This run uses the ASAP7 PDK with modified .lib files. The gates' delay, capacitance and power values were changed, so the results differ from those of the original ASAP7. The other PDK files (.lef, .gds, wire RC) are unchanged.

==> src/rtl/logic_exec_stage.sv <==
// Single-cycle bitwise logic execute stage (AND/OR/XOR/ANDN) with an output register and one-entry skid buffer.
// Optional transfer counter on port perf_count when LOGIC_EXEC_STAGE_PERF_CNT_EN is defined.
module logic_exec_stage #(
    parameter int OPERANDSIZE = 64,
    parameter int TAGSIZE     = 5
) (
    input  logic                   clk,
    input  logic                   rst,
    input  logic                   in_valid,
    output logic                   in_ready,
    input  logic [1:0]             in_op,
    input  logic [OPERANDSIZE-1:0] in_a,
    input  logic [OPERANDSIZE-1:0] in_b,
    input  logic [TAGSIZE-1:0]     in_rd,
    output logic                   out_valid,
    input  logic                   out_ready,
    output logic [OPERANDSIZE-1:0] out_result,
    output logic [TAGSIZE-1:0]     out_rd,
    output logic                   out_zero
`ifdef LOGIC_EXEC_STAGE_PERF_CNT_EN
    ,
    output logic [31:0]            perf_count
`endif
);

    typedef enum logic [1:0] {
        OP_AND  = 2'b00,
        OP_OR   = 2'b01,
        OP_XOR  = 2'b10,
        OP_ANDN = 2'b11
    } op_e;

    typedef enum logic [1:0] {
        EMPTY,
        ONE,
        FULL
    } state_e;

    state_e state, next_state;

    logic                   in_ready_q;
    logic                   accept;
    logic                   xfer;
    logic [OPERANDSIZE-1:0] new_result;
    logic                   new_zero;
    logic                   load_main_in;
    logic                   load_main_skid;
    logic                   load_skid;

    logic [OPERANDSIZE-1:0] main_result, skid_result;
    logic [TAGSIZE-1:0]     main_rd, skid_rd;
    logic                   main_zero, skid_zero;

    assign in_ready   = in_ready_q;
    assign accept     = in_valid && in_ready_q;
    assign xfer       = out_valid && out_ready;
    assign out_result = main_result;
    assign out_rd     = main_rd;
    assign out_zero   = main_zero;

    always_comb begin
        unique case (op_e'(in_op))
            OP_AND:  new_result = in_a & in_b;
            OP_OR:   new_result = in_a | in_b;
            OP_XOR:  new_result = in_a ^ in_b;
            OP_ANDN: new_result = in_a & ~in_b;
            default: new_result = '0;
        endcase
    end

    // Zero flag is computed once at load time and travels with the data through skid and main.
    assign new_zero = (new_result == '0);

    // NOTE: every comb output gets a default first, so no path leaves it unassigned and no latch is inferred.
    always_comb begin
        next_state = state;
        unique case (state)
            EMPTY: if (accept) next_state = ONE;
            ONE: begin
                if (accept && !xfer)      next_state = FULL;
                else if (!accept && xfer) next_state = EMPTY;
            end
            FULL:    if (xfer) next_state = ONE;
            default: next_state = EMPTY;
        endcase
    end

    always_comb begin
        out_valid      = (state != EMPTY);
        load_main_in   = 1'b0;
        load_main_skid = 1'b0;
        load_skid      = 1'b0;
        unique case (state)
            EMPTY: load_main_in = accept;
            ONE: begin
                load_main_in = accept && xfer;
                load_skid    = accept && !xfer;
            end
            FULL:    load_main_skid = xfer;
            default: ;
        endcase
    end

    // NOTE: sequential state uses non-blocking assignments so every flop samples pre-edge values.
    always_ff @(posedge clk) begin
        if (rst) begin
            state      <= EMPTY;
            in_ready_q <= 1'b1;
        end else begin
            state      <= next_state;
            in_ready_q <= (next_state != FULL);
        end
    end

    // NOTE: datapath registers are reset too, because the reset values of out_result/out_rd/out_zero are visible.
    always_ff @(posedge clk) begin
        if (rst) begin
            main_result <= '0;
            main_rd     <= '0;
            main_zero   <= 1'b1;
            skid_result <= '0;
            skid_rd     <= '0;
            skid_zero   <= 1'b1;
        end else begin
            if (load_main_in) begin
                main_result <= new_result;
                main_rd     <= in_rd;
                main_zero   <= new_zero;
            end else if (load_main_skid) begin
                main_result <= skid_result;
                main_rd     <= skid_rd;
                main_zero   <= skid_zero;
            end
            if (load_skid) begin
                skid_result <= new_result;
                skid_rd     <= in_rd;
                skid_zero   <= new_zero;
            end
        end
    end

`ifdef LOGIC_EXEC_STAGE_PERF_CNT_EN
    logic [31:0] perf_cnt;

    always_ff @(posedge clk) begin
        if (rst) begin
            perf_cnt <= '0;
        end else if (xfer && (perf_cnt != 32'hFFFF_FFFF)) begin
            perf_cnt <= perf_cnt + 32'd1;
        end
    end

    assign perf_count = perf_cnt;
`endif

endmodule
==> config.mk <==
export PLATFORM = asap7
export DESIGN_NAME = logic_exec_stage
export DESIGN_NICKNAME = d
export VERILOG_FILES = /design/src/rtl/logic_exec_stage.sv
export SDC_FILE = /design/constraint.sdc
export NUM_CORES = 1
export LEC_CHECK = 0
export BUFFER_PORTS_ARGS = -buffer_cell BUFx2_ASAP7_75t_R
export CORE_ASPECT_RATIO = 1.1
export CORE_UTILIZATION = 53
export CORNER = WC
export CTS_BUF_LIST = BUFx4_ASAP7_75t_R BUFx8_ASAP7_75t_R
export DETAILED_ROUTE_END_ITERATION = 8
export PLACE_DENSITY = 0.87
export REMOVE_ABC_BUFFERS = 1
export SLEW_MARGIN = 20
export SYNTH_ARGS = -nofsm -noshare
export SYNTH_HDL_FRONTEND = slang
export SYNTH_SLANG_ARGS = --single-unit
export WC_NLDM_LIB_FILES = /design/modified/asap7sc7p5t_AO_RVT_SS_nldm_211120.lib /design/modified/asap7sc7p5t_INVBUF_RVT_SS_nldm_220122.lib /design/modified/asap7sc7p5t_OA_RVT_SS_nldm_211120.lib /design/modified/asap7sc7p5t_SIMPLE_RVT_SS_nldm_211120.lib /design/modified/asap7sc7p5t_SEQ_RVT_SS_nldm_220123.lib
==> constraint.sdc <==
# times in ps, capacitances in fF
create_clock -name clk -period 410 [get_ports clk]
set_input_delay 20.5 -clock clk [delete_from_list [all_inputs] [get_ports clk]]
set_output_delay 20.5 -clock clk [all_outputs]
set_load 5 [all_outputs]
==> asap7_excerpts/config.mk <==
# Some lines of asap7/config.mk
# The design's config.mk overrides what is set with ?=.
export DONT_USE_CELLS          = *x1p*_ASAP7* *xp*_ASAP7*
export DONT_USE_CELLS          += SDF* ICG*
export IO_PLACER_H             ?= M4
export IO_PLACER_V             ?= M5
export PLACE_DENSITY ?= 0.60
export MIN_ROUTING_LAYER       ?= M2
export MIN_CLK_ROUTING_LAYER   ?= M4
export MAX_ROUTING_LAYER       ?= M7
==> asap7_excerpts/tech.lef <==
# Some lines of asap7/lef/asap7_tech_1x_201209.lef
LAYER M1
  TYPE ROUTING ;
  DIRECTION VERTICAL ;
  PITCH 0.036 ;
  WIDTH 0.018 ;
END M1
LAYER M2
  TYPE ROUTING ;
  DIRECTION HORIZONTAL ;
  WIDTH 0.018 ;
  PITCH 0.045 0.036 ;
END M2
LAYER M3
  TYPE ROUTING ;
  DIRECTION VERTICAL ;
  PITCH 0.036 ;
  WIDTH 0.018 ;
END M3
LAYER M4
  TYPE ROUTING ;
  DIRECTION HORIZONTAL ;
  PITCH 0.048 ;
  WIDTH 0.024 ;
END M4
LAYER M5
  TYPE ROUTING ;
  DIRECTION VERTICAL ;
  PITCH 0.048 ;
  WIDTH 0.024 ;
END M5
LAYER M6
  TYPE ROUTING ;
  DIRECTION HORIZONTAL ;
  PITCH 0.064 ;
  WIDTH 0.032 ;
END M6
LAYER M7
  TYPE ROUTING ;
  DIRECTION VERTICAL ;
  PITCH 0.064 ;
  WIDTH 0.032 ;
  TYPE ROUTING ;
  DIRECTION VERTICAL ;
END M7
# Some lines of asap7/lef/asap7sc7p5t_28_R_1x_220121a.lef
SITE asap7sc7p5t
  CLASS CORE ;
  SIZE 0.054 BY 0.270 ;
END asap7sc7p5t
==> asap7_excerpts/setRC.tcl <==
# Some lines of asap7/setRC.tcl
# kohm/um and fF/um, for estimates until the routed wires are extracted.
set_layer_rc -layer M2 -resistance 4.62311E-02 -capacitance 1.84542E-01
set_layer_rc -layer M3 -resistance 3.63251E-02 -capacitance 1.53955E-01
set_layer_rc -layer M4 -resistance 2.03083E-02 -capacitance 1.89434E-01
set_layer_rc -layer M5 -resistance 1.93005E-02 -capacitance 1.71593E-01
set_layer_rc -layer M6 -resistance 1.18619E-02 -capacitance 1.76146E-01
set_layer_rc -layer M7 -resistance 1.25311E-02 -capacitance 1.47030E-01
set_wire_rc -signal -resistance 3.23151E-02 -capacitance 1.73323E-01
set_wire_rc -clock -resistance 5.13971E-02 -capacitance 1.44549E-01
==> asap7_excerpts/modified/cells.lib <==
/* Modified .lib (not the original ASAP7 values) */
/* An excerpt, not the whole library; the values are the modified ones that the flow read. Cells:
   for some kinds of gate, the type with the most instances after synthesis of the first run. Some
   cells of the worst setup path after synthesis of the first run are included. Some of that path's
   arcs have their delay table, with only the index points near the path's slews and loads. Of an
   arc's conditions, only those that set its delay on the path are kept. Further tables are
   examples, with their first few index points only. Units and nominal conditions, the same in each
   file, are given once. Other cells, attributes and tables are omitted. */
/* /design/modified/asap7sc7p5t_AO_RVT_SS_nldm_211120.lib (modified) */
library (asap7sc7p5t_AO_RVT_SS_nldm_211120) {
  delay_model : table_lookup;
  capacitive_load_unit (1,ff);
  leakage_power_unit : "1pW";
  time_unit : "1ps";
  voltage_unit : "1V";
  input_threshold_pct_fall : 50;
  input_threshold_pct_rise : 50;
  nom_voltage : 0.63;
  output_threshold_pct_fall : 50;
  output_threshold_pct_rise : 50;
  slew_lower_threshold_pct_fall : 10;
  slew_lower_threshold_pct_rise : 10;
  slew_upper_threshold_pct_fall : 90;
  slew_upper_threshold_pct_rise : 90;
  lu_table_template (delay_template_7x7_x1) {
    variable_1 : input_net_transition;
    variable_2 : total_output_net_capacitance;
  }
  cell (AO21x1_ASAP7_75t_R) {
    area : 0.08748;
    leakage_power () {
      value : 3414.52;
    }
    pin (Y) {
      direction : output;
      function : "(A1 * A2) + (B)";
      timing () {
        related_pin : "B";
        timing_sense : positive_unate;
        timing_type : combinational;
        when : "(!A1 * A2)";
        cell_fall (delay_template_7x7_x1) {
          index_1 ("10, 20");
          index_2 ("0.72, 1.44");
          values ( \
            "32.5565, 37.1781", \
            "34.9007, 39.5338" \
          );
        }
      }
    }
    pin (A1) {
      direction : input;
      capacitance : 0.488781;
    }
    pin (A2) {
      direction : input;
      capacitance : 0.501839;
    }
    pin (B) {
      direction : input;
      capacitance : 0.502684;
    }
  }
}
/* /design/modified/asap7sc7p5t_INVBUF_RVT_SS_nldm_220122.lib (modified) */
library (asap7sc7p5t_INVBUF_RVT_SS_nldm_211120) {
  lu_table_template (delay_template_7x7_x1) {
    variable_1 : input_net_transition;
    variable_2 : total_output_net_capacitance;
  }
  cell (BUFx2_ASAP7_75t_R) {
    area : 0.0729;
    leakage_power () {
      value : 2715.7;
    }
    pin (Y) {
      direction : output;
      function : "A";
      timing () {
        related_pin : "A";
        timing_sense : positive_unate;
        timing_type : combinational;
        cell_fall (delay_template_7x7_x1) {
          index_1 ("10, 20, 40, 80");
          index_2 ("2.88, 5.76");
          values ( \
            "26.1603, 32.2516", \
            "28.9574, 35.0405", \
            "34.377, 40.436", \
            "43.1593, 49.4514" \
          );
        }
      }
    }
    pin (A) {
      direction : input;
      capacitance : 0.612865;
    }
  }
  cell (INVx1_ASAP7_75t_R) {
    area : 0.04374;
    leakage_power () {
      value : 1767.89;
    }
    pin (Y) {
      direction : output;
      function : "!A";
      timing () {
        related_pin : "A";
        timing_sense : negative_unate;
        timing_type : combinational;
        cell_fall (delay_template_7x7_x1) {
          index_1 ("20, 40");
          index_2 ("1.44, 2.88, 5.76");
          values ( \
            "13.2927, 18.6792, 29.4289", \
            "18.1208, 24.5816, 35.3218" \
          );
        }
      }
    }
    pin (A) {
      direction : input;
      capacitance : 0.711882;
    }
  }
}
/* /design/modified/asap7sc7p5t_OA_RVT_SS_nldm_211120.lib (modified) */
library (asap7sc7p5t_OA_RVT_SS_nldm_211120) {
  lu_table_template (delay_template_7x7_x1) {
    variable_1 : input_net_transition;
    variable_2 : total_output_net_capacitance;
  }
  power_lut_template (power_template_7x7_x1) {
    variable_1 : input_transition_time;
    variable_2 : total_output_net_capacitance;
  }
  cell (OA211x2_ASAP7_75t_R) {
    area : 0.11664;
    pin (Y) {
      direction : output;
      function : "(A1 * B * C) + (A2 * B * C)";
      timing () {
        related_pin : "C";
        timing_sense : positive_unate;
        timing_type : combinational;
        when : "(A1 * A2 * B)";
        cell_fall (delay_template_7x7_x1) {
          index_1 ("10, 20");
          index_2 ("1.44, 2.88");
          values ( \
            "43.8047, 48.6416", \
            "46.397, 51.2419" \
          );
        }
      }
    }
    pin (A1) {
      direction : input;
      capacitance : 0.393691;
    }
    pin (A2) {
      direction : input;
      capacitance : 0.418821;
    }
    pin (B) {
      direction : input;
      capacitance : 0.3175;
    }
    pin (C) {
      direction : input;
      capacitance : 0.326386;
    }
  }
  cell (OA21x2_ASAP7_75t_R) {
    area : 0.10206;
    leakage_power () {
      value : 5814.93;
    }
    pin (Y) {
      direction : output;
      function : "(A1 * B) + (A2 * B)";
      internal_power () {
        related_pin : "B";
        when : "(!A1 * A2)";
        rise_power (power_template_7x7_x1) {
          index_1 ("5, 10, 20");
          index_2 ("1.44, 2.88");
          values ( \
            "0.154172, 0.160945", \
            "0.152015, 0.158549", \
            "0.148372, 0.154289" \
          );
        }
      }
    }
    pin (A1) {
      direction : input;
      capacitance : 0.446314;
    }
    pin (A2) {
      direction : input;
      capacitance : 0.472344;
    }
    pin (B) {
      direction : input;
      capacitance : 0.462499;
    }
  }
}
/* /design/modified/asap7sc7p5t_SIMPLE_RVT_SS_nldm_211120.lib (modified) */
library (asap7sc7p5t_SIMPLE_RVT_SS_nldm_211120) {
  lu_table_template (delay_template_7x7_x1) {
    variable_1 : input_net_transition;
    variable_2 : total_output_net_capacitance;
  }
  power_lut_template (power_template_7x7_x1) {
    variable_1 : input_transition_time;
    variable_2 : total_output_net_capacitance;
  }
  cell (AND2x2_ASAP7_75t_R) {
    area : 0.08748;
    leakage_power () {
      value : 4810.52;
    }
    pin (Y) {
      direction : output;
      function : "(A * B)";
    }
    pin (A) {
      direction : input;
      capacitance : 0.429596;
    }
    pin (B) {
      direction : input;
      capacitance : 0.470772;
    }
  }
  cell (AND3x1_ASAP7_75t_R) {
    area : 0.08748;
    pin (Y) {
      direction : output;
      function : "(A * B * C)";
      timing () {
        related_pin : "A";
        timing_sense : positive_unate;
        timing_type : combinational;
        cell_rise (delay_template_7x7_x1) {
          index_1 ("40, 80");
          index_2 ("1.44, 2.88");
          values ( \
            "51.9441, 62.9898", \
            "61.8467, 73.209" \
          );
        }
      }
    }
    pin (A) {
      direction : input;
      capacitance : 0.526721;
    }
    pin (B) {
      direction : input;
      capacitance : 0.490688;
    }
    pin (C) {
      direction : input;
      capacitance : 0.489929;
    }
  }
  cell (MAJx2_ASAP7_75t_R) {
    area : 0.13122;
    leakage_power () {
      value : 4170.51;
    }
    pin (Y) {
      direction : output;
      function : "(A * B) + (A * C) + (B * C)";
      timing () {
        related_pin : "A";
        timing_sense : positive_unate;
        timing_type : combinational;
        cell_rise (delay_template_7x7_x1) {
          index_1 ("5, 10, 20");
          index_2 ("1.44, 2.88");
          values ( \
            "30.7587, 36.4715", \
            "32.2383, 37.9352", \
            "35.3395, 41.0239" \
          );
        }
      }
    }
    pin (A) {
      direction : input;
      capacitance : 0.544762;
    }
    pin (B) {
      direction : input;
      capacitance : 1.02531;
    }
    pin (C) {
      direction : input;
      capacitance : 0.864969;
    }
  }
  cell (NAND2x1_ASAP7_75t_R) {
    area : 0.08748;
    leakage_power () {
      value : 1927.61;
    }
    pin (Y) {
      direction : output;
      function : "(!A) + (!B)";
      timing () {
        related_pin : "A";
        timing_sense : negative_unate;
        timing_type : combinational;
        cell_rise (delay_template_7x7_x1) {
          index_1 ("5, 10");
          index_2 ("0.72, 1.44, 2.88");
          values ( \
            "21.1347, 27.8362, 40.9569", \
            "23.4562, 30.2152, 43.3903" \
          );
        }
      }
      internal_power () {
        related_pin : "B";
        rise_power (power_template_7x7_x1) {
          index_1 ("5, 10, 20");
          index_2 ("0.72, 1.44");
          values ( \
            "0.168769, 0.174048", \
            "0.161838, 0.168448", \
            "0.156455, 0.160021" \
          );
        }
      }
    }
    pin (A) {
      direction : input;
      capacitance : 1.15612;
    }
    pin (B) {
      direction : input;
      capacitance : 1.15556;
    }
  }
  cell (NOR2x1_ASAP7_75t_R) {
    area : 0.08748;
    leakage_power () {
      value : 1785.34;
    }
    pin (Y) {
      direction : output;
      function : "(!A * !B)";
      timing () {
        related_pin : "A";
        timing_sense : negative_unate;
        timing_type : combinational;
        cell_rise (delay_template_7x7_x1) {
          index_1 ("5, 10, 20");
          index_2 ("0.72, 1.44, 2.88");
          values ( \
            "12.8291, 17.1072, 25.57", \
            "14.3307, 18.6405, 27.1381", \
            "16.93, 21.2721, 29.8213" \
          );
        }
      }
    }
    pin (A) {
      direction : input;
      capacitance : 0.883793;
    }
    pin (B) {
      direction : input;
      capacitance : 0.898315;
    }
  }
  cell (OR4x1_ASAP7_75t_R) {
    area : 0.10206;
    leakage_power () {
      value : 1952.28;
    }
    pin (Y) {
      direction : output;
      function : "(A) + (B) + (C) + (D)";
      timing () {
        related_pin : "A";
        timing_sense : positive_unate;
        timing_type : combinational;
        cell_rise (delay_template_7x7_x1) {
          index_1 ("5, 10");
          index_2 ("0.72, 1.44, 2.88");
          values ( \
            "15.6599, 19.624, 27.2184", \
            "17.1822, 21.1471, 28.7829" \
          );
        }
      }
    }
    pin (A) {
      direction : input;
      capacitance : 0.498589;
    }
    pin (B) {
      direction : input;
      capacitance : 0.458892;
    }
    pin (C) {
      direction : input;
      capacitance : 0.455268;
    }
    pin (D) {
      direction : input;
      capacitance : 0.472451;
    }
  }
  cell (XNOR2x2_ASAP7_75t_R) {
    area : 0.16038;
    leakage_power () {
      value : 8265.5;
    }
    pin (Y) {
      direction : output;
      function : "(A * B) + (!A * !B)";
      timing () {
        related_pin : "A";
        timing_sense : positive_unate;
        timing_type : combinational;
        when : "B";
        cell_rise (delay_template_7x7_x1) {
          index_1 ("5, 10, 20");
          index_2 ("1.44, 2.88");
          values ( \
            "31.5814, 37.4097", \
            "32.892, 38.7224", \
            "35.4752, 41.2949" \
          );
        }
      }
    }
    pin (A) {
      direction : input;
      capacitance : 0.884147;
    }
    pin (B) {
      direction : input;
      capacitance : 0.841615;
    }
  }
}
/* /design/modified/asap7sc7p5t_SEQ_RVT_SS_nldm_220123.lib (modified) */
library (asap7sc7p5t_SEQ_RVT_SS_nldm_220123) {
  lu_table_template (delay_template_7x7) {
    variable_1 : input_net_transition;
    variable_2 : total_output_net_capacitance;
  }
  power_lut_template (passive_power_template_7x1) {
    variable_1 : input_transition_time;
  }
  cell (DFFHQNx1_ASAP7_75t_R) {
    area : 0.2916;
    leakage_power () {
      value : 4659.4;
    }
    pin (QN) {
      direction : output;
      function : "IQN";
      timing () {
        related_pin : "CLK";
        timing_sense : non_unate;
        timing_type : rising_edge;
        cell_fall (delay_template_7x7) {
          index_1 ("5, 10");
          index_2 ("0.72, 1.44");
          values ( \
            "81.3531, 91.1568", \
            "83.4923, 93.2909" \
          );
        }
      }
    }
    pin (CLK) {
      direction : input;
      capacitance : 0.451104;
      internal_power () {
        when : "(!D * !QN)";
        fall_power (passive_power_template_7x1) {
          index_1 ("5, 10");
          values ( \
            "0.550588, 0.548023" \
          );
        }
      }
    }
    pin (D) {
      direction : input;
      capacitance : 0.529973;
    }
    ff (IQN,IQNN) {
      clocked_on : "CLK";
      next_state : "!D";
    }
  }
}
# results with the modified .lib
Yosys cells after proc, flatten, opt, wreduce, memory -nomap -nowiden
Cells that the tools add are included.
{ "op_classes": {"n_eq_ne": 6, "mux": 15, "bitwise": 5, "reduce_logical": 12} }
{ "op_table": {"columns": ["operator", "n"], "rows": [
  ["$pmux 64 s4", 1],
  ["$and 64x64->64", 2],
  ["$mux 64", 2],
  ["$logic_not 64->1", 1],
  ["$not 64->64", 1],
  ["$or 64x64->64", 1],
  ["$xor 64x64->64", 1],
  ["$mux 5", 2],
  ["$mux 2", 4],
  ["$eq 2x2->1 const B", 3],
  ["$pmux 2 s3", 1],
  ["$logic_and 1x1->1", 5],
  ["$eq 2x1->1 const B", 2],
  ["$logic_not 2->1", 2],
  ["$mux 1", 4],
  ["$reduce_bool 2->1", 2],
  ["$logic_not 1->1", 2],
  ["$ne 2x2->1 const B", 1],
  ["$pmux 1 s2", 1]
]} }
{ "totals": {"reg_bits": 143, "inputBits": 139, "output_inout_bits": 72, "wordCells": 46} }

Depth between registers and ports, before layout
Gate-level depths: netlist of the first run.
{ "depth": {"depth_word": 7, "mapped_depth": 11, "depth_no_buf": 7} }

Least setup slack after synthesis of the first run
No wires, ideal clock.
{ "synth_path": {"path_kind": "flip-flop to flip-flop", "from": "register in_ready_q (netlist: in_ready)", "to": "register main_result[48] (netlist: out_result[48])", "setup_ps": 10.4, "arrival_time_ps": 422.2, "setup_slack_ps": -22.6, "stages_incl_launch_ff": 10, "path_buffers": 2, "synth_period_minus_slack_ps": 432.6, "path_cell_list": "DFFHQNx1 -> INVx1 -> AND3x1 -> AND2x4 -> INVx1 -> BUFx2 -> BUFx2 -> OA211x2 -> AO21x1 -> AND2x2"} }
{ "synth_via": {"elab_chain_len": 4, "word_cells_on_any_way": 5, "classes_between": "mux: 2; reduce/logical: 3"} }
{ "synth_lines": {"columns": ["item", "line_no", "source"], "rows": [
  ["from (decl)", "41", "logic in_ready_q;"],
  ["from (signal assigned)", "111", "in_ready_q <= (next_state != FULL);"],
  ["$logic_and 1x1->1 (*)", "55", "assign accept = in_valid && in_ready_q;"],
  ["$logic_and 1x1->1", "96", "load_main_in = accept && xfer;"],
  ["$pmux 1 s2 (*)", "93", "unique case (state)"],
  ["$mux 64 / $reduce_bool 2->1 (equally long branches)", null, null],
  ["to (signal assigned)", "126", "main_result <= new_result;"],
  ["to (signal assigned)", "130", "main_result <= skid_result;"],
  ["to (decl)", "50", "logic [OPERANDSIZE-1:0] main_result, skid_result;"]
]} }
Every way passes the cells marked *; elsewhere a longest branch is shown, timed or not.
A chain may end at the register's enable or synchronous reset.

Worst setup path after layout of the first run
{ "layout_path": {"from": "register state[1]", "to": "register main_result[25] (netlist: out_result[25])"} }
{ "layout_via": {"elab_chain_len": 5, "word_cells_on_any_way": 10, "classes_between": "eq/ne: 2; mux: 3; reduce/logical: 5"} }
{ "layout_lines": {"columns": ["item", "line_no", "source"], "rows": [
  ["from (decl)", "39", "state_e state, next_state;"],
  ["from (signal assigned)", "110", "state <= next_state;"],
  ["$reduce_bool 2->1", "89", "out_valid = (state != EMPTY);"],
  ["$logic_and 1x1->1", "56", "assign xfer = out_valid && out_ready;"],
  ["$logic_and 1x1->1", "96", null],
  ["$pmux 1 s2", "93", null],
  ["$mux 64 / $reduce_bool 2->1 (equally long branches)", null, null]
]} }
Parallel ways exist; a longest one is shown, timed or not.

Use of the excerpt's cells after synthesis of the first run
{ "synth_cell_usage": {"columns": ["cell", "n", "area_um2"], "rows": [
  ["NAND2x1", 203, 17.758],
  ["BUFx2", 150, 10.935],
  ["DFFHQNx1", 143, 41.699],
  ["OA21x2", 140, 14.288],
  ["OA211x2", 139, 16.213],
  ["INVx1", 121, 5.293],
  ["AO21x1", 87, 7.611],
  ["AND2x2", 71, 6.211],
  ["MAJx2", 63, 8.267],
  ["OR4x1", 21, 2.143],
  ["AND3x1", 3, 0.262],
  ["NOR2x1", 3, 0.262],
  ["XNOR2x2", 1, 0.160],
  ["types not in the excerpt (14)", 78, 10.483],
  ["total", 1223, 141.586]
]} }

Slew, load and delay along the worst setup path after synthesis of the first run
No wires, ideal clock.
{ "synth_path_start": {"path_kind": "flip-flop to flip-flop", "launch_clk_at_ps": 0.0} }
{ "synth_arcs": {"columns": ["cell", "arc", "edges", "in_slew_ps", "fanout", "output_load_fF", "arc_delay_ps"], "rows": [
  ["DFFHQNx1", "CLK->QN", "rise->fall", 0.0, 1, 0.71, 79.1],
  ["INVx1", "A->Y", "fall->rise", 36.0, 3, 5.95, 42.4],
  ["AND3x1", "A->Y", "rise->rise", 68.7, 3, 1.97, 63.2],
  ["AND2x4", "B->Y", "rise->rise", 41.7, 8, 4.84, 45.4],
  ["INVx1", "A->Y", "rise->fall", 27.4, 6, 3.68, 23.8],
  ["BUFx2", "A->Y", "fall->fall", 31.6, 10, 3.50, 33.4],
  ["BUFx2", "A->Y", "fall->fall", 19.2, 10, 3.20, 29.4],
  ["OA211x2", "C->Y", "fall->fall", 18.0, 1, 0.50, 42.7],
  ["AO21x1", "B->Y", "fall->fall", 15.2, 1, 0.47, 32.2],
  ["AND2x2", "B->Y", "fall->fall", 13.0, 1, 0.52, 30.5]
]} }
{ "synth_path_end": {"arrival_time_ps": 422.2, "required_time_ps": 399.6, "setup_slack_ps": -22.6} }

# results with the modified .lib
==> summary.txt, run 1 <==
Synthesis-to-finish area growth: 12.0%
LEAKAGE: 3.73 uW
Max-slew violations: 0
Avg Synthesized Cell Area: 0.116 sq um
# H-tree levels: 4
Most common cell after layout, fill and taps aside: BUFx2
Crit path max-delay family: simple AND/OR/NAND/NOR gates
Dominant cells by area after synthesis: DFFHQNx1 29%, NAND2x1 13%, OA211x2 11%
Chip height: 19.1 um
Via count: 11,200
Mapped Area: 142 sq um
GRT Total Usage: 11.1%
Clock skew: 7.28 ps
Area of the multi-input gates: 82.5 sq um
Buf+Inv Stages, Crit Path: 3
Highest-count cells in the layout ignoring fill and taps: 245 x BUFx2, 203 x NAND2x1, 143 x DFFHQNx1
Reg power frac: 45.1%
Net Sw Power: 273 uW
Clock-pin slew on the worst setup and hold paths: 21 ps
Register area share after synthesis: 29.5%
R2R setup slack: 13 ps
Reg-to-reg startpoint: state[1]
Area of the die: 337 sq um
CP max FO: 36
Rel. slew slack: 46.8%
P per Cell Area: 6260 nW/um^2
Core area: 265 sq um
Layout Utilization: 60.0%
Min cycle time layout: 397 ps
Final Hold Violating Endpoints: 0
Final hold slack: 14.8 ps
CTS Buffer Depth: 2
Routed vias/inst: 7.51
Share of the synthesized area in the top cell type: 29.5%
Sw frac: 27.5%
First-pass iteration count of the detailed router: 4
FMAX: 2520 MHz
Crit start category: flop
Port bufs: 210
Sequential cell area: 41.7 sq um
First-pass GRT wire length: 4.90 mm
CP cell instances: INVx1, AND3x1, BUFx6f, BUFx24, NAND2x1, OA211x2, AO21x1, AND2x2
Clock sinks: 143
Pint: 716 uW
Area leader, netlist: DFFHQNx1
CP required: 494 ps
Vias in the first global route: 10,400
HPWL after detailed placement: 2.25 mm
Ant diodes: 0
CTS tree: built
GRT overflow: 0
Final routed DRC violation total: 0
Post-synth ARST share: 0%
CTS root buffer: BUFx4
Post-DP Area: 153 sq um
MaxCap Viol Count: 0
# setup viols final: 0
Worst hold path startpoint: in_a[8]
Routed wl M3: 1.48 mm
CP max stage cell: DFFHQNx1
Combinational share of power: 27.9%
Crit path from: state[1]
Warnings from Yosys: 1
Endpoint class of the critical path: flop
Routed wire per std cell: 2.08 um
Placed Instances: 1,436
Non-filler cells, final: 1,490
Worst Max-Slew Pin Slew: 170 ps
WL M2: 1.10 mm
Ports: 211
Setup bufs post-CTS: 0
Worst min path class: in -> reg
#FFs+latches synth: 143
Final Cycle Share: 96.9%
Critical path type: reg -> reg
Final instance area: 159 sq um
Filler cells: 1,374
Starting Density: 53.5%
Antenna Nets Post-Route: 0
Clock network fraction of design power: 27.0%
Largest stage delay, worst path: 103 ps
Placer's final routability congestion estimate: 0.547
Largest net degree at the start of global routing: 71
Die Wd: 17.6 um
Post-Synthesis Cells: 1,223
RSZ-0062 raised after global routing: false
DR iter-0 viols: 248
DR WL M4: 355 um
Routed WL: 3.11 mm
Most common flop cell mapped by yosys: DFFHQNx1
Data arrival, critical path: 481 ps
Status: completed
Synth unique cells: 27
Site row count: 63
Share of cells above drive strength 1: 52.9%
Nets@finish: 1,490
Peak VDD IR: 0.00304 V
CTS buffer count: 17
Clock latency on the worst-skew pair: 93 ps
[power by group through the flow]
stage	registers [uW]	clock network, uW	logic [uW]
detailed placement	460	0	274
global placement	459	0	271
finish	448	268	277
global route	448	281	289
floorplan	459	0	205
CTS	448	269	278
[registers in the layout (all words and copies together), names as in the netlist]
signal,flops
skid_zero,1
out_result,64
skid_result,64
state,2
out_rd,5
skid_rd,5
in_ready,1
out_zero,1
[worst register-to-register path, delay by kind of cell (launching register included)]
kind                   cells  stage delay (ps)
buffers and inverters      3               93
and+or+nand+nor            3              118
DFF                        1              103
AOI/OAI and AO/OA          2               76
[repair_timing]
| item | CTS | global route |
|---|---|---|
| resized for setup | 0 | 2 |
| endpoints found under the hold margin | 14 | 0 |
| endpoints found under the setup margin | 0 | 2 |
| hold buffers | 22 | 0 |
[cells by family after synthesis]
logic type / synth area share (%)
adders and majority gates: 5.84
xor gates and xnor gates: 0.113
AOI/OAI and AO/OA: 31.9
DFF: 29.5
and+or+nand+nor: 20.4
buffers and inverters: 12.3
[final timing paths]
kind	to	cells after the start
setup / recovery	out_result[25]	8
hold / removal	skid_result[8]	4
setup reg to reg	out_result[25]	8
hold reg to reg	skid_result[63]	2
[per-stage QoR]
step	TNS [ps]	total power, uW	setup slack [ps]
2_1_floorplan	-69992	664	-821
3_3_place_gp	0	731	7.68
3_5_place_dp	0	734	5.55
4_1_cts	0	995	13.0
5_1_grt	0	1020	0.123
6_report	0	993	12.8
[routing by layer]
metal | GRT usage (%) | vias up | share of wire [%]
M6 | 0 | 0 | 0
M3 | 21.7 | 696 | 48
M1 | - | 4415 | -
M7 | 0 | - | 0
M2 | 25.0 | 5950 | 35
M5 | 4.15 | 4 | 5.5
M4 | 3.67 | 121 | 11
[cell type report]
| class | instances | area share, % |
|---|---|---|
| Multi-Input combinational cell | 803 | 52.0 |
| Sequential cell | 143 | 26.3 |
| Timing Repair Buffer | 265 | 13.4 |
| Inverter | 121 | 3.38 |
| Tap cell | 126 | 2.32 |
| Clock buffer | 19 | 2.00 |
| Clock inverter | 13 | 0.616 |
[synthesized netlist by cell type, drive strengths merged, types with 13 or more instances]
master,count
AND2,72
AO221,20
DFFHQN,143
OA211,139
BUF,156
OAI22,14
INV,121
AO21,87
MAJ,63
OA21,140
OR4,21
AO22,13
NAND2,203
Note: power is estimated with default switching activity, not from simulation.
==> run 2, diff against run 1 <==
- ABC_AREA: not set -> 1
- PLACE_DENSITY: 0.87 -> 0.86
# results with the modified .lib
==> summary.txt, run 2 <==
Data arrival, critical path: 472 ps (-9 ps)
Vias in the first global route: 11,700 (+13%)
Synthesis-to-finish area growth: 14.3%
FMAX: 2460 MHz (-2.3%)
Fraction of the mapped netlist area in simple logic gates: 24.1% (+3.7 points)
Register area share after synthesis: 26.7% (-2.8 points)
RSZ-0062 raised after global routing: false
First-pass iteration count of the detailed router: 4 (unchanged)
Area leader, netlist: DFFHQNx1
CTS buffer count: 17 (unchanged)
Adder-cell share of the synthesized area: 0% (-5.8 points)
Largest family of logic cells by synthesized area: compound AO/OA/AOI/OAI gates
Fraction of the mapped netlist area in compound gates: 34.9% (+3.0 points)
Share of the synthesized area in the top cell type: 26.7% (-2.8 points)
Commonest cells post-synth: 240 x INVx1, 187 x OR2x2, 143 x DFFHQNx1, 137 x NOR2x1, 130 x OAI21x1
Ant diodes: 0 (unchanged)
Largest net degree at the start of global routing: 74 (+4.2%)
Status: completed
Hold_buf cts: 84 (+280%)
Most common flop cell mapped by yosys: DFFHQNx1
Cts repair resizes: 0 (unchanged)
Xor and xnor fraction of the mapped netlist area: 0% (-0.11 points)
Share of cells above drive strength 1: 38.4% (-15 points)
CTS Buffer Depth: 2 (unchanged)
Clock sinks: 143 (unchanged)
CP required: 476 ps (-18 ps)
Highest-count cells in the layout ignoring fill and taps: 304 x BUFx2, 238 x INVx1, 187 x OR2x2
CP max FO: 70 (+94%)
MaxCap Viol Count: 0 (unchanged)
Setup bufs post-CTS: 0 (unchanged)
Via count: 12,200 (+9.1%)
Endpoint class of the critical path: flop
Clock skew: 5.79 ps (-1.49 ps)
DR iter-0 viols: 228 (-8.1%)
GRT overflow: 0 (unchanged)
Final instance area: 179 sq um (+13%)
Min cycle time layout: 407 ps (+9.35 ps)
Setup TNS: 0 ps (unchanged)
Synth unique cells: 21 (-22%)
Routed vias/inst: 6.84 (-8.9%)
Warnings from Yosys: 1 (unchanged)
P per Cell Area: 5850 nW/um^2 (-6.5%)
Core area: 291 sq um (+9.9%)
Nets@finish: 1,779 (+19%)
Routed WL: 3.30 mm (+6.2%)
Clock latency on the worst-skew pair: 90 ps (-3 ps)
GRT Total Usage: 10.8% (-0.33 points)
Mapped Area: 156 sq um (+10%)
Post-Synthesis Cells: 1,438 (+18%)
LEAKAGE: 3.68 uW (-1.4%)
Peak VDD IR: 0.00279 V (-8.3%)
Placer's final routability congestion estimate: 0.551 (+0.68%)
Post-DP Area: 168 sq um (+9.6%)
Site row count: 66 (+4.8%)
# H-tree levels: 4 (unchanged)
Worst Max-Slew Pin Slew: 233 ps (+62.7 ps)
Chip height: 20.0 um (+4.5%)
Dominant cells by area after synthesis: DFFHQNx1 27%, OR2x2 10%, OAI21x1 9.7%
Area of the die: 368 sq um (+9.2%)
Starting Density: 53.8% (+0.25 points)
Final Hold Violating Endpoints: 0 (unchanged)
Final Cycle Share: 99.2% (+2.3 points)
CTS tree: built
Port bufs: 210 (unchanged)
WL M2: 1.17 mm (+6.1%)
DR WL M4: 306 um (-14%)
Ports: 211 (unchanged)
Critical path type: reg -> reg
Avg Synthesized Cell Area: 0.109 sq um (-6.1%)
First-pass GRT wire length: 5.29 mm (+7.9%)
Post-synth ARST share: 0% (unchanged)
Crit start category: flop
Most common cell after layout, fill and taps aside: BUFx2
Count leader, synth: INVx1
Worst min path class: in -> reg
Routed wire per std cell: 1.85 um (-11%)
# setup viols final: 0 (unchanged)
Antenna Nets Post-Route: 0 (unchanged)
Max-slew violations: 0 (unchanged)
CTS root buffer: BUFx4
Clock-pin slew on the worst setup and hold paths: 19 ps (-3 ps)
Final routed DRC violation total: 0 (unchanged)
HPWL after detailed placement: 2.45 mm (+8.8%)
#FFs+latches synth: 143 (unchanged)
Die Wd: 18.4 um (+4.5%)
Routed wl M3: 1.68 mm (+14%)
Rel. slew slack: 27.2% (-20 points)
[run 2: cell type report]
cell class / instances / area [sq um]
sequential: 143 / 41.7
clock inverter: 8 / 0.612
clock buffer: 24 / 3.91
multi-input combinational: 905 / 92.1
inverter: 244 / 10.8
fill: 1490 / 112
timing repair buffer: 329 / 25.6
tap: 132 / 3.85
[run 2: cells by family (layout without fill, tap and decap cells)]
family | after synthesis | in the layout
AOI/OAI and AO/OA | 475 | 475
DFF | 143 | 143
and+or+nand+nor | 430 | 430
buffers and inverters | 390 | 605
[run 2: critical path, cell delays in order, from the launching register on]
cell	delay (ps)
DFFHQNx1	110
AND3x1	55
OA21x2	42
BUFx24	37
NAND2x1	35
AO221x1	52
INVx1	12
[run 2: routing by layer]
metal / vias up / share of wire, % / global-route usage, %
M1: 4988 / - / -
M2: 6374 / 35 / 22.8
M3: 704 / 51 / 23.3
M4: 133 / 9.3 / 2.42
M5: 2 / 4.3 / 3.56
M6: 2 / 0 / 0
M7: - / 0 / 0
[run 2: metrics by stage]
stage	total power [uW]	utilization [%]	std cells	setup slack, ps	hold slack, ps
final	1040	61.5	1785	3.41	2.49
after global routing	1070	61.5	1785	0.955	0.0171
after CTS	1050	61.3	1779	20.2	0.0458
after detailed placement	758	57.7	1663	22.6	59.1
after global placement	754	57.7	1663	28.2	59.3
after floorplan	684	-	1292	-457	25.2
[run 2: path summary, 6_finish.rpt]
kind	start	endpoint	slack (ps)	cells past startpoint
worst max-delay path	state[1]	out_result[14]	3	6
worst min-delay path	in_b[48]	skid_result[48]	2	5
worst max register to register	state[1]	out_result[14]	3	6
worst min register to register	skid_zero	skid_zero	98	2
[run 2: power breakdown]
part | switching [uW] | total, uW | internal, uW
combinational | 163 | 315 | 148
clock | 127 | 282 | 155
sequential | 11.3 | 448 | 436
total | 302 | 1040 | 739
==> run 3, diff against run 2 <==
- CORE_ASPECT_RATIO: 1.1 -> 0.6
# results with the modified .lib
==> summary.txt, run 3 (synthesis results as in run 2) <==
Most common cell after layout, fill and taps aside: INVx1
Area of the die: 370 sq um (+0.59%)
CTS tree: built
Core area: 287 sq um (-1.3%)
GRT overflow: 0 (unchanged)
FF-to-FF End: out_result[47]
Routed WL: 3.42 mm (+3.5%)
Routed vias/inst: 7.27 (+6.3%)
FMAX: 2400 MHz (-2.2%)
Final hold slack: 2.77 ps (+0.281 ps)
Final routed DRC violation total: 0 (unchanged)
Worst hold path startpoint: in_op[1]
Clock-pin slew on the worst setup and hold paths: 18 ps (about the same)
Worst hold stages: 4 (-1)
R2R setup slack: -6 ps (-9 ps)
Antenna Nets Post-Route: 0 (unchanged)
GRT Total Usage: 11.3% (+0.50 points)
Rel. slew slack: 44.9% (+18 points)
Final Hold Violating Endpoints: 0 (unchanged)
P per Cell Area: 5990 nW/um^2 (+2.3%)
WL M2: 1.31 mm (+12%)
Placer's final routability congestion estimate: 0.560 (+1.7%)
Final Cycle Share: 101% (+2.3 points)
Synthesis-to-finish area growth: 10.6%
Max-slew violations: 0 (unchanged)
Routed wl M3: 1.53 mm (-9.2%)
Worst slack, placed: 16.8 ps (-5.80 ps)
CP cell instances: INVx2, AND3x1, OA21x2, BUFx24, NAND2x1, AO221x1, INVx1
MaxCap Viol Count: 0 (unchanged)
Ant diodes: 0 (unchanged)
RSZ-0062 raised after global routing: false
LEAKAGE: 3.61 uW (-1.8%)
Routed wire per std cell: 2.04 um (+11%)
Filler cells: 1,472 (-1.2%)
Clock skew: 5.04 ps (-0.749 ps)
CTS buffer count: 17 (unchanged)
Worst min path class: in -> reg
Share of cells above drive strength 1: 35.4% (-3.0 points)
DR WL M4: 450 um (+47%)
# H-tree levels: 4 (unchanged)
Critical path type: reg -> reg
Failing checks: negative setup slack
Worst Setup Slack, final: -5.92 ps (-9.33 ps)
Endpoint class of the critical path: flop
Largest net degree at the start of global routing: 74 (unchanged)
Die Wd: 24.2 um (+32%)
Via count: 12,100 (-0.48%)
First-pass GRT wire length: 5.39 mm (+1.8%)
CTS Buffer Depth: 2 (unchanged)
Vias in the first global route: 11,400 (-3.1%)
Port bufs: 210 (unchanged)
Min cycle time layout: 416 ps (+9.33 ps)
Clock sinks: 143 (unchanged)
Peak VDD IR: 0.00225 V (-19%)
Chip height: 15.3 um (-24%)
Status: finished with violations
Largest stage delay, worst path: 101 ps (-10 ps)
Ports: 211 (unchanged)
CP required: 460 ps (-16 ps)
Cts repair resizes: 0 (unchanged)
Reg-to-reg startpoint: in_ready
WHS Endpoint: skid_result[4]
Worst Max-Slew Pin Slew: 176 ps (-56.8 ps)
DR iter-0 viols: 232 (+1.8%)
HPWL after detailed placement: 2.58 mm (+5.5%)
CP max stage cell: DFFHQNx1
Nets@finish: 1,702 (-4.3%)
R2R cell count: 7 (+1)
# setup viols final: 7 (+7)
Crit start category: flop
Clock latency on the worst-skew pair: 72 ps (-18 ps)
Starting Density: 54.5% (+0.69 points)
CP max FO: 70 (unchanged)
First-pass iteration count of the detailed router: 5 (+1)
Highest-count cells in the layout ignoring fill and taps: 238 x INVx1, 227 x BUFx2, 187 x OR2x2
Site row count: 48 (-27%)
Data arrival, critical path: 466 ps (-7 ps)
CTS root buffer: BUFx8
run 3: cell types whose count changed in the layout (fill, tap and decap cells not counted), sizes merged:
| cell | previous run | this run |
|---|---|---|
| BUF | 353 | 274 |
| INV | 252 | 253 |
run 3: through the flow:
stage | instance area (sq um) | setup TNS [ps] | util [%] | cells | total power, uW
after detailed placement | 168 | 0 | 58.4 | 1630 | 760
after floorplan | 145 | -43833 | - | 1292 | 684
after global placement | 168 | 0 | 58.4 | 1630 | 756
final | 173 | -21.1 | 60.2 | 1671 | 1030
after CTS | 173 | 0 | 60.2 | 1671 | 1040
after global routing | 173 | 0 | 60.2 | 1671 | 1060
run 3: timing repair:
item                      in CTS  in global routing
hold endpoints to repair       5                  0
hold buffers                  10                  0
setup buffers                  0                  0
run 3: worst max path at each step:
stage	start	endpoint	slack (ps)
2_1_floorplan	in_ready	out_rd[0]	-457
3_3_place_gp	in_op[1]	skid_zero	21
3_5_place_dp	state[1]	out_result[1]	17
4_1_cts	state[1]	out_result[9]	17
5_1_grt	state[1]	out_result[2]	1
6_report	in_ready	out_result[47]	-6
run 3: layout make-up:
cell class,instances,area (sq um),share of cell area [%]
repair buffers,252,20.9,12.1
multi-input cells,905,92.1,53.3
flip-flops and latches,143,41.7,24.1
clock buffers,22,3.85,2.23
well taps,96,2.80,1.62
inverters,244,10.8,6.27
clock inverters,9,0.642,0.371
run 3: per-layer routing:
| layer | up-vias | part of all wire, % | track usage [%] |
|---|---|---|---|
| M1 | 4833 | - | - |
| M2 | 6346 | 38 | 26.5 |
| M3 | 822 | 45 | 21.5 |
| M4 | 144 | 13 | 4.16 |
| M5 | 0 | 3.7 | 2.91 |
| M6 | 0 | 0 | 0 |
| M7 | - | 0 | 0 |
run 3: report_power, final:
group / total, uW / switching (uW) / internal, uW / leakage (uW)
combinational: 303 / 160 / 140 / 2.91
sequential: 448 / 11.2 / 436 / 0.572
clock: 284 / 128 / 155 / 0.128
total: 1030 / 300 / 731 / 3.61
run 3: critical path, delay by kind of cell (launching register included):
kind	cells	cell delay [ps]
flip-flops	1	101
AND/OR/NAND/NOR	2	80
buffers and inverters	3	63
AO/OA/AOI/OAI	2	96
